--- src/rtl/mlu_pkg.sv ---
// Shared definitions for the MLU carry-lookahead table loader and its carry chain.
package mlu_pkg;

    localparam int MLU_LUT_ADDR_W = 17;
    localparam int MLU_LUT_DATA_W = 8;

    // Bit positions of the {C_IN, G[7:0], P[7:0]} fields inside a table address
    localparam int P_LSB   = 0;
    localparam int G_LSB   = 8;
    localparam int CIN_BIT = 16;

    localparam logic [MLU_LUT_ADDR_W-1:0] MLU_LUT_LAST = 17'h1FFFF;

    typedef enum logic [2:0] {
        IDLE,
        SETUP,
        WRITE,
        HOLD,
        VERIFY,
        DONE
    } loader_state_t;

    // Width of a down-counter that must hold values up to max(a, b) - 1
    function automatic int timer_width(input int a, input int b);
        int m;
        m = (a > b) ? a : b;
        return (m < 2) ? 1 : $clog2(m);
    endfunction

endpackage

--- src/rtl/mlu_carry_chain.sv ---
// Ripple-carry function of one lookahead table address {C_IN, G, P} -> 8 carry outputs.
module mlu_carry_chain
    import mlu_pkg::*;
(
    input  logic [MLU_LUT_ADDR_W-1:0] addr,
    output logic [MLU_LUT_DATA_W-1:0] carry
);

    always_comb begin
        logic c;
        carry = '0;
        c     = addr[CIN_BIT];
        for (int i = 0; i < MLU_LUT_DATA_W; i++) begin
            c        = (c & addr[P_LSB + i]) | addr[G_LSB + i];
            carry[i] = c;
        end
    end

endmodule

--- src/rtl/mlu_lookahead_loader.sv ---
// Boot-time writer filling the MLU carry-lookahead SRAM using async write timing.
// Defining MLU_LOADER_VERIFY_EN adds a read-back verify pass that drives ERROR.
//
// state  | meaning
// IDLE   | waiting for START after reset
// SETUP  | ADDR/IN_DATA stable, N_WE high, SETUP_CYCLES long
// WRITE  | N_WE low for WE_CYCLES
// HOLD   | one cycle N_WE high, ADDR/IN_DATA held
// VERIFY | read-back: two cycles N_OE low, compare, one cycle N_OE high
// DONE   | table complete, ADDR parked at the last word
module mlu_lookahead_loader
    import mlu_pkg::*;
#(
    parameter int SETUP_CYCLES = 1,
    parameter int WE_CYCLES    = 2,
    parameter logic [MLU_LUT_ADDR_W-1:0] LAST_ADDR = MLU_LUT_LAST
) (
    input  logic                      CLK,
    input  logic                      N_RST,
    input  logic                      START,
    output logic [MLU_LUT_ADDR_W-1:0] ADDR,
    output logic [MLU_LUT_DATA_W-1:0] IN_DATA,
    input  logic [MLU_LUT_DATA_W-1:0] OUT_DATA,
    output logic                      N_WE,
    output logic                      N_OE,
    output logic                      BUSY,
    output logic                      DONE,
    output logic                      ERROR
);

    localparam int TMR_W = timer_width(SETUP_CYCLES, WE_CYCLES);
    localparam logic [TMR_W-1:0] SETUP_LOAD = TMR_W'(SETUP_CYCLES - 1);
    localparam logic [TMR_W-1:0] WE_LOAD    = TMR_W'(WE_CYCLES - 1);
    localparam logic [TMR_W-1:0] TMR_ONE    = TMR_W'(1);
    localparam logic [MLU_LUT_ADDR_W-1:0] ADDR_ONE = MLU_LUT_ADDR_W'(1);

    loader_state_t               state, state_nx;
    logic [MLU_LUT_ADDR_W-1:0]   addr, addr_nx;
    logic [TMR_W-1:0]            timer, timer_nx;
    logic [MLU_LUT_DATA_W-1:0]   carry;
    logic                        last;

`ifdef MLU_LOADER_VERIFY_EN
    logic [1:0] vphase, vphase_nx;
    logic       error, error_nx;
`else
    logic       unused_out_data;
    assign unused_out_data = ^OUT_DATA;
`endif

    mlu_carry_chain u_carry (
        .addr  (addr),
        .carry (carry)
    );

    // Terminal compare on the address itself; the counter never wraps
    assign last = (addr == LAST_ADDR);

    always_ff @(posedge CLK) begin
        if (!N_RST) begin
            state  <= IDLE;
            addr   <= '0;
            timer  <= '0;
`ifdef MLU_LOADER_VERIFY_EN
            vphase <= '0;
            error  <= 1'b0;
`endif
        end else begin
            state  <= state_nx;
            addr   <= addr_nx;
            timer  <= timer_nx;
`ifdef MLU_LOADER_VERIFY_EN
            vphase <= vphase_nx;
            error  <= error_nx;
`endif
        end
    end

    always_comb begin
        state_nx  = state;
        addr_nx   = addr;
        timer_nx  = timer;
`ifdef MLU_LOADER_VERIFY_EN
        vphase_nx = vphase;
        error_nx  = error;
`endif
        case (state)
            IDLE, mlu_pkg::DONE: begin
                if (START) begin
                    state_nx = SETUP;
                    addr_nx  = '0;
                    timer_nx = SETUP_LOAD;
`ifdef MLU_LOADER_VERIFY_EN
                    error_nx = 1'b0;
`endif
                end
            end
            SETUP: begin
                if (timer == '0) begin
                    state_nx = WRITE;
                    timer_nx = WE_LOAD;
                end else begin
                    timer_nx = timer - TMR_ONE;
                end
            end
            WRITE: begin
                if (timer == '0) begin
                    state_nx = HOLD;
                end else begin
                    timer_nx = timer - TMR_ONE;
                end
            end
            HOLD: begin
                if (!last) begin
                    state_nx = SETUP;
                    addr_nx  = addr + ADDR_ONE;
                    timer_nx = SETUP_LOAD;
                end else begin
`ifdef MLU_LOADER_VERIFY_EN
                    state_nx  = VERIFY;
                    addr_nx   = '0;
                    vphase_nx = '0;
`else
                    state_nx  = mlu_pkg::DONE;
`endif
                end
            end
`ifdef MLU_LOADER_VERIFY_EN
            VERIFY: begin
                case (vphase)
                    2'd0: vphase_nx = 2'd1;
                    2'd1: begin
                        // OUT_DATA has had two full N_OE-low cycles to settle
                        vphase_nx = 2'd2;
                        if (OUT_DATA != carry) begin
                            error_nx = 1'b1;
                        end
                    end
                    default: begin
                        vphase_nx = 2'd0;
                        if (last) begin
                            state_nx = mlu_pkg::DONE;
                        end else begin
                            addr_nx = addr + ADDR_ONE;
                        end
                    end
                endcase
            end
`endif
            default: state_nx = IDLE;
        endcase
    end

    always_comb begin
        N_WE = 1'b1;
        N_OE = 1'b1;
        BUSY = 1'b0;
        DONE = 1'b0;
        case (state)
            SETUP, HOLD: BUSY = 1'b1;
            WRITE: begin
                BUSY = 1'b1;
                N_WE = 1'b0;
            end
`ifdef MLU_LOADER_VERIFY_EN
            VERIFY: begin
                BUSY = 1'b1;
                N_OE = (vphase == 2'd2);
            end
`endif
            mlu_pkg::DONE: DONE = 1'b1;
            default: ;
        endcase
    end

    assign ADDR    = addr;
    assign IN_DATA = carry;

`ifdef MLU_LOADER_VERIFY_EN
    assign ERROR = error;
`else
    assign ERROR = 1'b0;
`endif

endmodule

--- config.mk ---
export PLATFORM = ihp-sg13g2
export DESIGN_NAME = mlu_lookahead_loader
export DESIGN_NICKNAME = d
export VERILOG_FILES = /design/src/rtl/mlu_pkg.sv /design/src/rtl/mlu_carry_chain.sv /design/src/rtl/mlu_lookahead_loader.sv
export SDC_FILE = /design/constraint.sdc
export NUM_CORES = 1
export LEC_CHECK = 0
export BUFFER_PORTS_ARGS = -buffer_cell sg13g2_buf_2
export CORE_ASPECT_RATIO = 1.1
export CORE_UTILIZATION = 58
export DETAILED_ROUTE_END_ITERATION = 6
export MAX_ROUTING_LAYER = Metal4
export PLACE_DENSITY = 0.95
export SLEW_MARGIN = 40
export SYNTH_ARGS = -nofsm -noshare
export SYNTH_HDL_FRONTEND = slang
export SYNTH_SLANG_ARGS = --single-unit
--- constraint.sdc ---
create_clock -name CLK -period 2.43 [get_ports CLK]
set_input_delay 0.243 -clock CLK [delete_from_list [all_inputs] [get_ports CLK]]
set_output_delay 0.243 -clock CLK [all_outputs]
set_load 0.01 [all_outputs]
; ---- Word-level counts from Yosys, hierarchy flattened
; Index checks and enable logic that the tools add are counted.
[op_classes]
n_addsub = 2
n_eq_ne = 9
muxes = 16
bitwise = 16
n_reduce_logical = 8
[ops]
columns = op, count
row1 = 17-bit 2-to-1 mux, 2
row2 = 17-bit case mux with 2 select lines, 1
row3 = 17-bit by 1-bit adder with 17-bit output (second input constant), 1
row4 = 17-bit == test (second input constant), 1
row5 = 3-bit 2-to-1 mux, 4
row6 = 3-bit case mux with 4 select lines, 1
row7 = 3-bit AND reduction, 3
row8 = 1-bit AND, 8
row9 = 2-bit inequality test (second input constant), 4
row10 = 1-bit OR, 8
row11 = 1-bit 2-to-1 mux, 7
row12 = 3-bit by 2-bit == test with 1-bit output (second input constant), 2
row13 = 1-bit case mux with 4 select lines, 1
row14 = 4-bit nonzero test, 1
row15 = 3-bit by 1-bit == test with 1-bit output (second input constant), 1
row16 = 3-bit == test (second input constant), 1
row17 = 3-bit logical NOT, 1
row18 = 3-bit OR reduction, 1
row19 = 2-bit nonzero test, 1
row20 = 2-bit OR reduction, 1
row21 = 1-bit subtractor (second input constant), 1
[word_totals]
regBits = 21
inputBits = 11
out_inout_bits = 30

; ---- Depth between registers and ports, before layout
; Gate-level depths: netlist (run 1).
[logic_depth]
depth_word = 16
ltp_mapped = 7
mapped_depth_nobuf = 5

; ---- By module
; Synthesis (run 1) repeated with hierarchy kept, for this count alone.
[hier_totals]
hier_cells = 187
hier_area_um2 = 2565.3
[by_module_without_submodules]
columns = mod, instances, cells_per_inst, area_each_um2
row1 = mlu_lookahead_loader, 1, 166, 2338.5
row2 = mlu_carry_chain, 1, 21, 226.8

; ---- Worst setup path after synthesis (run 1)
; Ideal clock, no wire load.
[synth_timing]
path_type = reg-to-reg
start = reg addr[4], in the netlist ADDR[4]
end = reg addr[14], in the netlist ADDR[14]
t_arrival_ps = 1093
required_ps = 2292
path_slack_ps = 1198
stages_incl_launch_ff = 6
path_buffers = 0
path_cell_list = dfrbpq_1 > nand4_1 > or4_1 > nor2_2 > nand3_1 > a221oi_1
[synth_via]
elab_chain_cells = 3
word_cells_on_any_way = 6
cone_classes = 1 x add/sub / 2 x eq/ne / 2 x mux / 1 x reduce/logical
[synth_lines]
columns = element, line_no
row1 = start: declaration, mlu_lookahead_loader.sv:38  ; logic [MLU_LUT_ADDR_W-1:0] addr, addr_nx;
row2 = start signal: assignment, mlu_lookahead_loader.sv:70  ; addr <= addr_nx;
row3 = 17-bit by 1-bit adder with 17-bit output / 17-bit == test (equally long branches), "mlu_lookahead_loader.sv:116, mlu_lookahead_loader.sv:57"
row4 = 17-bit 2-to-1 mux / 2-bit inequality test (equally long branches), -
row5 = 17-bit case mux with 2 select lines / 3-bit AND reduction (equally long branches), -
; Several ways; a longest one is shown, not always the timed one. The select of a mux whose other input is x is not followed.
; A chain may end at the register's enable or synchronous reset.

; ---- Final worst setup path (run 1)
[layout_timing]
start = reg addr[3], in the netlist ADDR[3]
end = reg state[2]
[layout_via]
elab_chain_cells = 3
[layout_lines]
columns = element, line_no
row1 = 17-bit == test, mlu_lookahead_loader.sv:57  ; assign last = (addr == LAST_ADDR);
row2 = 3-bit 2-to-1 mux, mlu_lookahead_loader.sv:114  ; if (!last) begin
row3 = 3-bit case mux with 4 select lines, mlu_lookahead_loader.sv:87  ; case (state)
row4 = end signal: assignment, mlu_lookahead_loader.sv:69  ; state <= state_nx;
row5 = end: declaration, mlu_lookahead_loader.sv:37  ; loader_state_t state, state_nx;
; Every way passes these cells.

==> flow_summary.ini, run 1 <==
[timing]
slew_viol_final = 0
fmax_mhz = 666
rsz0062_at_grt = false
tightest_slew_ps = 364
fin_skew_ps = 9.44
layout_setup_ws_ps = 929
min_period_ps = 1500
period_share_pct = 61.8
setup-violations-final = 0
drv_fanout = 0
hold_viol_final = 0
slew_headroom_pct = 85.5
final.setup.tns_ps = 0

[worst_hold_path]
hold_path_class = in -> reg
whs_endpoint = timer$_SDFFE_PN0P_
worst_hold_startpoint = N_RST
hold_path_depth = 3

[critical_path]
cp_slowest_stage_delay_ps = 340
crit_required_ps = 2500
crit_fanout = 8
r2r-start = ADDR[3]$_SDFFE_PN0P_
cp_num_buf_inv = 0
endpoint_kind = register
crit_path_top_delay_cell = or4_1
path_cells = nand4_1, or4_1, nor2_2, nand3_1, a21oi_1
start_kind = register
r2r_slack_ps = 930
worst_ep_arrival_time_ps = 1570
r2r-end = state[2]$_SDFFE_PN0P_
reg2reg_depth = 5
crit_family = simple AND/OR/NAND/NOR gates
worst-setup-path-type = reg -> reg

[global_routing]
grt_max_degree = 9
grt_pass1_wl_um = 8450
grt_pass1_vias = 1391
grt_usage_pct = 10.5
antenna_found_initial = 0
grt-ovfl-total = 0

[layout]
utilization_pct = 74.1
fin_nets = 247
drive_gt1_share_pct = 16.0
regArea_sq_mm = 0.00103
multiInputGateArea_sq_mm = 0.00132
n_antenna_cell = 0
syn2layout_area_growth_pct = 18.5
fillers = 191

[routing]
vias = 1424
wl_per_cell_um = 21.7
drc = 0
finalWirelength_um = 5130
drt_iter0_drc = 129
avgViaCountPerCell = 6.01
dr.pass1.iters = 4
antenna_left = 0

[clock_tree]
post-cts-setup-buffer-count = 0
clk_latency_ps = 200
hold_buffers = 0
cts_resized = 0
cts_buffer_depth = 2
root_buffer = buf_2
cts_buffers = 5
clkSlewWorstSetupHoldPaths_ps = 70
htreeDepth = 2
cts_sinks = 21
cts_tree = built

[floorplanning]
dieArea_sq_mm = 0.0102
rows = 17
die_h_um = 104
die_w_um = 97.7
core_sq_mm = 0.00401
pin_count = 41
tapCellCount = 0
start_util_pct = 62.5

[synthesis]
ys_dominant_reg_cell = dfrbpq_1
synth_common_cells = a21oi_1, dfrbpq_1, o21ai_1, nor2_1, nand2_1
synth.cell_area_sq_mm = 0.00251
synth_seq_area_share_pct = 41.0
muxShareOfSynthArea_pct = 1.45
ys_seq_elements = 21
synth_cell_types = 28
yosysTopAreaCell = dfrbpq_1
synth_warnings = 1
synth_compound_area_share_pct = 23.3
ys_top_cells_by_area = dfrbpq_1, a21oi_1, o21ai_1, nor2_1, a21o_1
avgSynthCellArea_sq_um = 13.9
synth.most_common_cell = a21oi_1
yosys.area_share.simple_pct = 26.8
synth_cells = 180
synth_top_area_share_pct = 41.0
synth_comb_area_leader = simple AND/OR/NAND/NOR gates
synthXorXnorAreaFrac_pct = 1.16

[placement]
port-buffer-count = 30
dp_slack_ps = 989
gp_congestion = 0.583
hpwlAfterDp_um = 4060

[power_and_ir_drop]
leakagePower_nw = 78.9
max-vdd-ir-drop_mv = 2.00
power_density_mw_per_mm2 = 238

[flow_run]
drv_cap = 0

[run_status]
status = finished clean
-- sequential cells by signal (all words and copies together) (netlist names) --
signal	flops
timer	1
state	3
ADDR	17
-- worst register-to-register path: stages, from the launching register on --
cell and delay (ps):
dfrbpq_1 290, nand4_1 330, or4_1 340, nor2_2 100, nand3_1 190, a21oi_1 120
-- per-stage QoR --
| stage | instances | hold slack (ps) | total power, mW | instance area, sq um |
|---|---|---|---|---|
| 2_1_floorplan | 201 | 325 | 0.569 | 2660 |
| 3_3_place_gp | 229 | 338 | 0.592 | 2910 |
| 3_5_place_dp | 229 | 335 | 0.594 | 2910 |
| 4_1_cts | 237 | 236 | 0.711 | 2970 |
| 5_1_grt | 237 | 237 | 0.741 | 2970 |
| 6_report | 237 | 250 | 0.707 | 2970 |
-- layout by cell type, fill, tap and decap left out --
cell      Yosys  routed
buf_2         5      35
nor4_1        4       4
and2_1        5       5
inv_1        10      13
a221oi_1      3       3
or4_1         1       1
nand3_1       8       8
mux2_1        2       2
xnor2_1       2       2
a21o_1        8       8
tielo         1       1
nor3_1        9       9
nand3b_1      4       4
nor2b_1       3       3
buf_1         6       9
o21ai_1      16      16
nor2_2        2       2
nor4_2        1       1
a22oi_1       2       2
nand4_1       4       4
dfrbpq_1     21      21
tiehi         1      22
or2_1         2       2
nand2_1      11      11
and4_1        1       1
a21oi_1      30      30
nor2_1       15      15
nand2b_1      3       3
-- area by class of cell --
cell class	instances	share of cell area [%]
tie cells	23	5.62
inverters	10	1.83
clock buffers	5	1.53
repair buffers	39	11.4
flip-flops and latches	21	34.6
clock inverters	3	0.550
multi-input cells	136	44.5
-- kinds of logic (layout without fill, tap and decap cells) --
group	Yosys count	count (layout)
other	2	23
buffers and inverters	21	57
AO/OA/AOI/OAI	59	59
flip-flops	21	21
XOR/XNOR	2	2
AND/OR/NAND/NOR	73	73
multiplexers	2	2
-- worst max-delay path by stage --
stage	endpoint	slack, ps	startpoint	depth (start not counted)
after floorplan	ADDR[14]$_SDFFE_PN0P_	1200	ADDR[4]$_SDFFE_PN0P_	5
after detailed placement	state[2]$_SDFFE_PN0P_	990	ADDR[2]$_SDFFE_PN0P_	5
final	state[2]$_SDFFE_PN0P_	930	ADDR[3]$_SDFFE_PN0P_	5
after global placement	state[2]$_SDFFE_PN0P_	1040	ADDR[2]$_SDFFE_PN0P_	5
after global routing	IN_DATA[6]	800	ADDR[1]$_SDFFE_PN0P_	7
after CTS	IN_DATA[7]	940	ADDR[1]$_SDFFE_PN0P_	7
-- layer usage --
metal,wire [um],vias to the layer above,GRT usage [%]
Metal4,291,0,0.385
Metal2,2750,631,20.6
Metal1,-,743,-
Metal5,0,-,-
Metal3,2090,50,10.4
-- where the power goes --
part / switching [mW] / internal (mW) / total (mW)
Clock: 0.0756 / 0.0448 / 0.120
Combinational: 0.0649 / 0.0340 / 0.0989
Sequential: 0.00824 / 0.480 / 0.488
No activity file was read; power rests on OpenSTA's default activity.
==> inputs of run 2 (changes only) <==
CORE_UTILIZATION = 48   (was 58)
PLACE_DENSITY = 0.89   (was 0.95)
clock period = 1.2 ns   (was 2.43 ns; I/O delays follow)
==> run 2 against run 1 <==
  * Largest cell class unchanged
  * Routed wire length up 24%
  * First-iteration DRC count up 16%
  * Final cell count up 16%
  * Critical path type is now reg -> out
  * Non-clock buffer count up 39
  * Sequential power up 100%
  * Clock skew down 6.3 ps
  * Flip-flop and latch count unchanged
  * The run now ends with negative setup slack unresolved
==> flow_summary.ini, run 2 (synthesis results as in run 1) <==
[run_status]
status = finished, violations left
failed_checks = negative setup slack

[global_routing]
antenna_found_initial = 0
grt_pass1_vias = 1536
grt_max_degree = 9
grt-ovfl-total = 0
grt_pass1_wl_um = 9670
grt_usage_pct = 10.7

[critical_path]
crit_end = IN_DATA[6]
crit_required_ps = 1080
cp_slowest_stage_delay_ps = 190
cp_num_buf_inv = 3
crit_family = compound AO/OA/AOI/OAI gates
crit_top_cell = o21ai_1
worst_ep_arrival_time_ps = 1130
r2r_slack_ps = 0
worst-setup-path-type = reg -> out
reg2reg_depth = 7
crit_path_top_delay_cell = dfrbpq_1
cp-startpoint = ADDR[3]$_SDFFE_PN0P_
r2r-start = ADDR[9]$_SDFFE_PN0P_
path_cells = buf_2, o21ai_1, inv_1, o21ai_1, o21ai_1, a21o_1, buf_2
r2r-end = state[2]$_SDFFE_PN0P_
endpoint_kind = output port
start_kind = register
crit_fanout = 7
cp.depth = 7

[placement]
dpl.cell_count = 258
gp_congestion = 0.577
hpwlAfterDp_um = 4750
port-buffer-count = 30

[layout]
n_antenna_cell = 0
fin_nets = 286
largest_register_ffs = 17
final_common_cell = buf_2
final_cell_mix = buf_2, buf_1, a21oi_1, tiehi, o21ai_1
syn2layout_area_growth_pct = 38.4
drive_gt1_share_pct = 27.5
final_cells = 276

[floorplanning]
core_sq_mm = 0.00493
tapCellCount = 0
start_util_pct = 50.9
die_w_um = 104
pin_count = 41
die_h_um = 111
rows = 19
dieArea_sq_mm = 0.0115

[routing]
vias = 1693
drc = 0
drt_iter0_drc = 150
finalWirelength_um = 6390
antenna_left = 0
dr.pass1.iters = 4
wl_per_cell_um = 23.1
avgViaCountPerCell = 6.13

[timing]
period_share_pct = 105
layout_setup_ws_ps = -54.7
timing.hold.ws_ps = 149
slew_headroom_pct = 92.3
min_period_ps = 1250
drv_fanout = 0
setup-violations-final = 4
tightest_slew_ps = 192
rsz0062_at_grt = true
hold_viol_final = 0
fin_skew_ps = 3.14
slew_viol_final = 0
fmax_mhz = 797

[power_and_ir_drop]
power_mw = 1.56
clock_power_share_pct = 20.9
seqPwrFrac_pct = 63.6
comb_power_share_pct = 15.5
max-vdd-ir-drop_mv = 5.06
leakagePower_nw = 114
power_density_mw_per_mm2 = 451
p_switching_uw = 333
p_int_mw = 1.23
switching_share_pct = 21.3

[worst_hold_path]
hold_path_class = in -> reg

[clock_tree]
clkSlewWorstSetupHoldPaths_ps = 40
cts_buffer_depth = 2
cts_buffers = 5
clk_latency_ps = 190
root_buffer = buf_4
cts_tree = built
htreeDepth = 2
cts_sinks = 21
hold_buffers = 0

[flow_run]
drv_cap = 0
run 2: changes by cell type in the layout (fill, tap and decap cells not counted), sizes merged:
cell,delta
buf,+39
run 2: how the worst min path moves through the flow:
stage	startpoint	to	slack, ps	cells after the start
finish	N_RST	timer$_SDFFE_PN0P_	150	3
global route	START	state[2]$_SDFFE_PN0P_	150	3
CTS	N_RST	timer$_SDFFE_PN0P_	140	3
detailed placement	N_RST	ADDR[12]$_SDFFE_PN0P_	350	3
global placement	N_RST	ADDR[12]$_SDFFE_PN0P_	350	3
floorplan	N_RST	timer$_SDFFE_PN0P_	200	2
run 2: metal layers:
layer   GRT usage (%)  vias to the layer above  wire, um
Metal5              -                        -         0
Metal4          0.547                        0       585
Metal2           21.6                      769      3350
Metal1              -                      825         -
Metal3           10.1                       99      2450
run 2: worst min-delay path: stages:
cell and delay [ps]:
buf_2 110, nand2_1 50, nor2_1 30
run 2: layout make-up:
cell class	instances	area [sq um]
timing repair buffer	78	713
tie	23	167
clock buffer	5	72.6
clock inverter	3	16.3
fill	227	1460
inverter	10	54.4
multi-input combinational	136	1410
sequential	21	1040
run 2: power groups by stage:
stage	clock network (mW)	registers [mW]	logic [mW]
final	0.327	0.995	0.242
after detailed placement	0	1.00	0.218
after floorplan	0	1.00	0.151
after global routing	0.375	0.995	0.267
after CTS	0.341	0.991	0.221
after global placement	0	1.00	0.212
run 2: per-stage QoR:
| stage | area (sq um) | utilization (%) | TNS [ps] | setup WS [ps] |
|---|---|---|---|---|
| finish | 3470 | 70.4 | -141 | -54.7 |
| global route | 3470 | 70.4 | -1100 | -147 |
| CTS | 3320 | 67.4 | -146 | -49.2 |
| detailed placement | 3130 | 63.5 | -19.0 | -19.0 |
| global placement | 3130 | 63.5 | 0 | 69.5 |
| floorplan | 2660 | - | 0 | 16.3 |
run 2: repair_timing:
action / CTS / global route
setup endpoints to repair: 7 / 22
pin swaps: 3 / 21
gates resized for setup: 16 / 25
setup buffers: 4 / 7
==> inputs of run 3 (changes only) <==
CORE_UTILIZATION = 54   (was 48)
PLACE_DENSITY = 0.94   (was 0.89)
clock period = 1.4 ns   (was 1.2 ns; I/O delays follow)
==> run 3 against run 2 <==
  * The flow now finishes without violations
  * Sequential power down 15%
  * Clock power down 35%
  * Via count down 15%
  * First-iteration DRC count down 15%
  * Clock skew up 8.8 ps
  * Critical endpoint is now IN_DATA[7]
==> flow_summary.ini, run 3 (synthesis results as in run 1) <==
[timing]
drv_fanout = 0
timing.hold.ws_ps = 154
slew_headroom_pct = 87.6
slew_viol_final = 0
final.setup.tns_ps = 0
fmax_mhz = 761
period_share_pct = 93.8
min_period_ps = 1310
setup-violations-final = 0
tightest_slew_ps = 310
layout_setup_ws_ps = 86.3
hold_viol_final = 0
fin_skew_ps = 11.9

[routing]
finalWirelength_um = 5240
drt_iter0_drc = 127
vias = 1442
dr.pass1.iters = 4
wl_per_cell_um = 20.9
avgViaCountPerCell = 5.75
drc = 0
antenna_left = 0

[layout]
final_cell_mix = buf_2, a21oi_1, tiehi, buf_1, dfrbpq_1
drive_gt1_share_pct = 16.7
fillers = 221
final_cells = 251
syn2layout_area_growth_pct = 23.2
n_antenna_cell = 0
utilization_pct = 70.6
final_common_cell = buf_2
largest_register_ffs = 17
final_area_sq_mm = 0.00309
fin_nets = 261

[floorplanning]
pin_count = 41
core_sq_mm = 0.00438
dieArea_sq_mm = 0.0106
start_util_pct = 57.3
die_h_um = 106
die_w_um = 100
rows = 18
tapCellCount = 0

[power_and_ir_drop]
max-vdd-ir-drop_mv = 8.41
power_density_mw_per_mm2 = 401
leakagePower_nw = 92.4
power_mw = 1.24

[placement]
hpwlAfterDp_um = 4110
dp_slack_ps = 164
port-buffer-count = 30
gp_congestion = 0.604
dpl.cell_count = 242
placed_cell_area_sq_mm = 0.00300

[clock_tree]
cts_buffer_depth = 2
hold_buffers = 0
htreeDepth = 2
cts_buffers = 5
cts_tree = built
clk_latency_ps = 200
root_buffer = buf_2
clkSlewWorstSetupHoldPaths_ps = 70
cts_sinks = 21

[flow_run]
drv_cap = 0

[global_routing]
metal4_usage_pct = 0
grt-ovfl-total = 0
grt_pass1_wl_um = 8510
use_metal2_pct = 19.9
antenna_found_initial = 0
globalRoutemetal3Util_pct = 10.1
grt_max_degree = 9
grt_usage_pct = 10.0
grt_pass1_vias = 1391
grt_busiest_layer = Metal2

[critical_path]
r2r-start = ADDR[12]$_SDFFE_PN0P_
worst-setup-path-type = reg -> out
worst_ep_arrival_time_ps = 1170
endpoint_kind = output port
crit_path_top_delay_cell = dfrbpq_1
cp_slowest_stage_delay_ps = 200
crit_top_cell = o21ai_1
path_cells = buf_1, o21ai_1, a21oi_1, nor4_2, o21ai_1, a21o_1, buf_2
start_kind = register
crit_required_ps = 1260
reg2reg_depth = 5
crit_fanout = 6
cp-startpoint = ADDR[2]$_SDFFE_PN0P_

[worst_hold_path]
hold_path_class = in -> reg
hold_path_depth = 3
worst_hold_startpoint = START

[run_status]
status = finished clean
## run 3: report_power, final
group	internal, mW	total, mW	switching [mW]
registers	0.832	0.844	0.0126
clock network	0.0781	0.214	0.136
logic	0.0637	0.181	0.118
## run 3: repair_timing
action	in CTS	in global routing
resized for setup	0	3
endpoints found under the setup margin	0	3
endpoints found under the hold margin	0	0
setup buffers	0	1
## run 3: worst paths after layout
| check | slack, ps | endpoint |
|---|---|---|
| max reg2reg | 110 | ADDR[14]$_SDFFE_PN0P_ |
| min | 150 | state[2]$_SDFFE_PN0P_ |
| min reg2reg | 350 | ADDR[15]$_SDFFE_PN0P_ |
| max | 90 | IN_DATA[7] |
## run 3: layout make-up
cell class              count  area, sq um  area share [%]
flip-flops and latches     21         1030            33.4
clock buffers               5         45.4            1.47
inverters                  10         54.4            1.76
repair buffers             53          443            14.3
tie cells                  23          167            5.41
clock inverters             3         16.3           0.529
multi-input cells         136         1330            43.1
## run 3: critical path, delay by kind of cell (launching register included)
kind / cells / cell delay (ps)
simple gates: 1 / 60
buf+inv: 2 / 220
compound gates: 4 / 500
flops: 1 / 200
## run 3: per-layer routing
metal	vias up	routed length [um]	part of all wire, %
Metal5	-	0	0
Metal2	621	2880	55
Metal1	772	-	-
Metal3	49	2150	41
Metal4	0	222	4.2
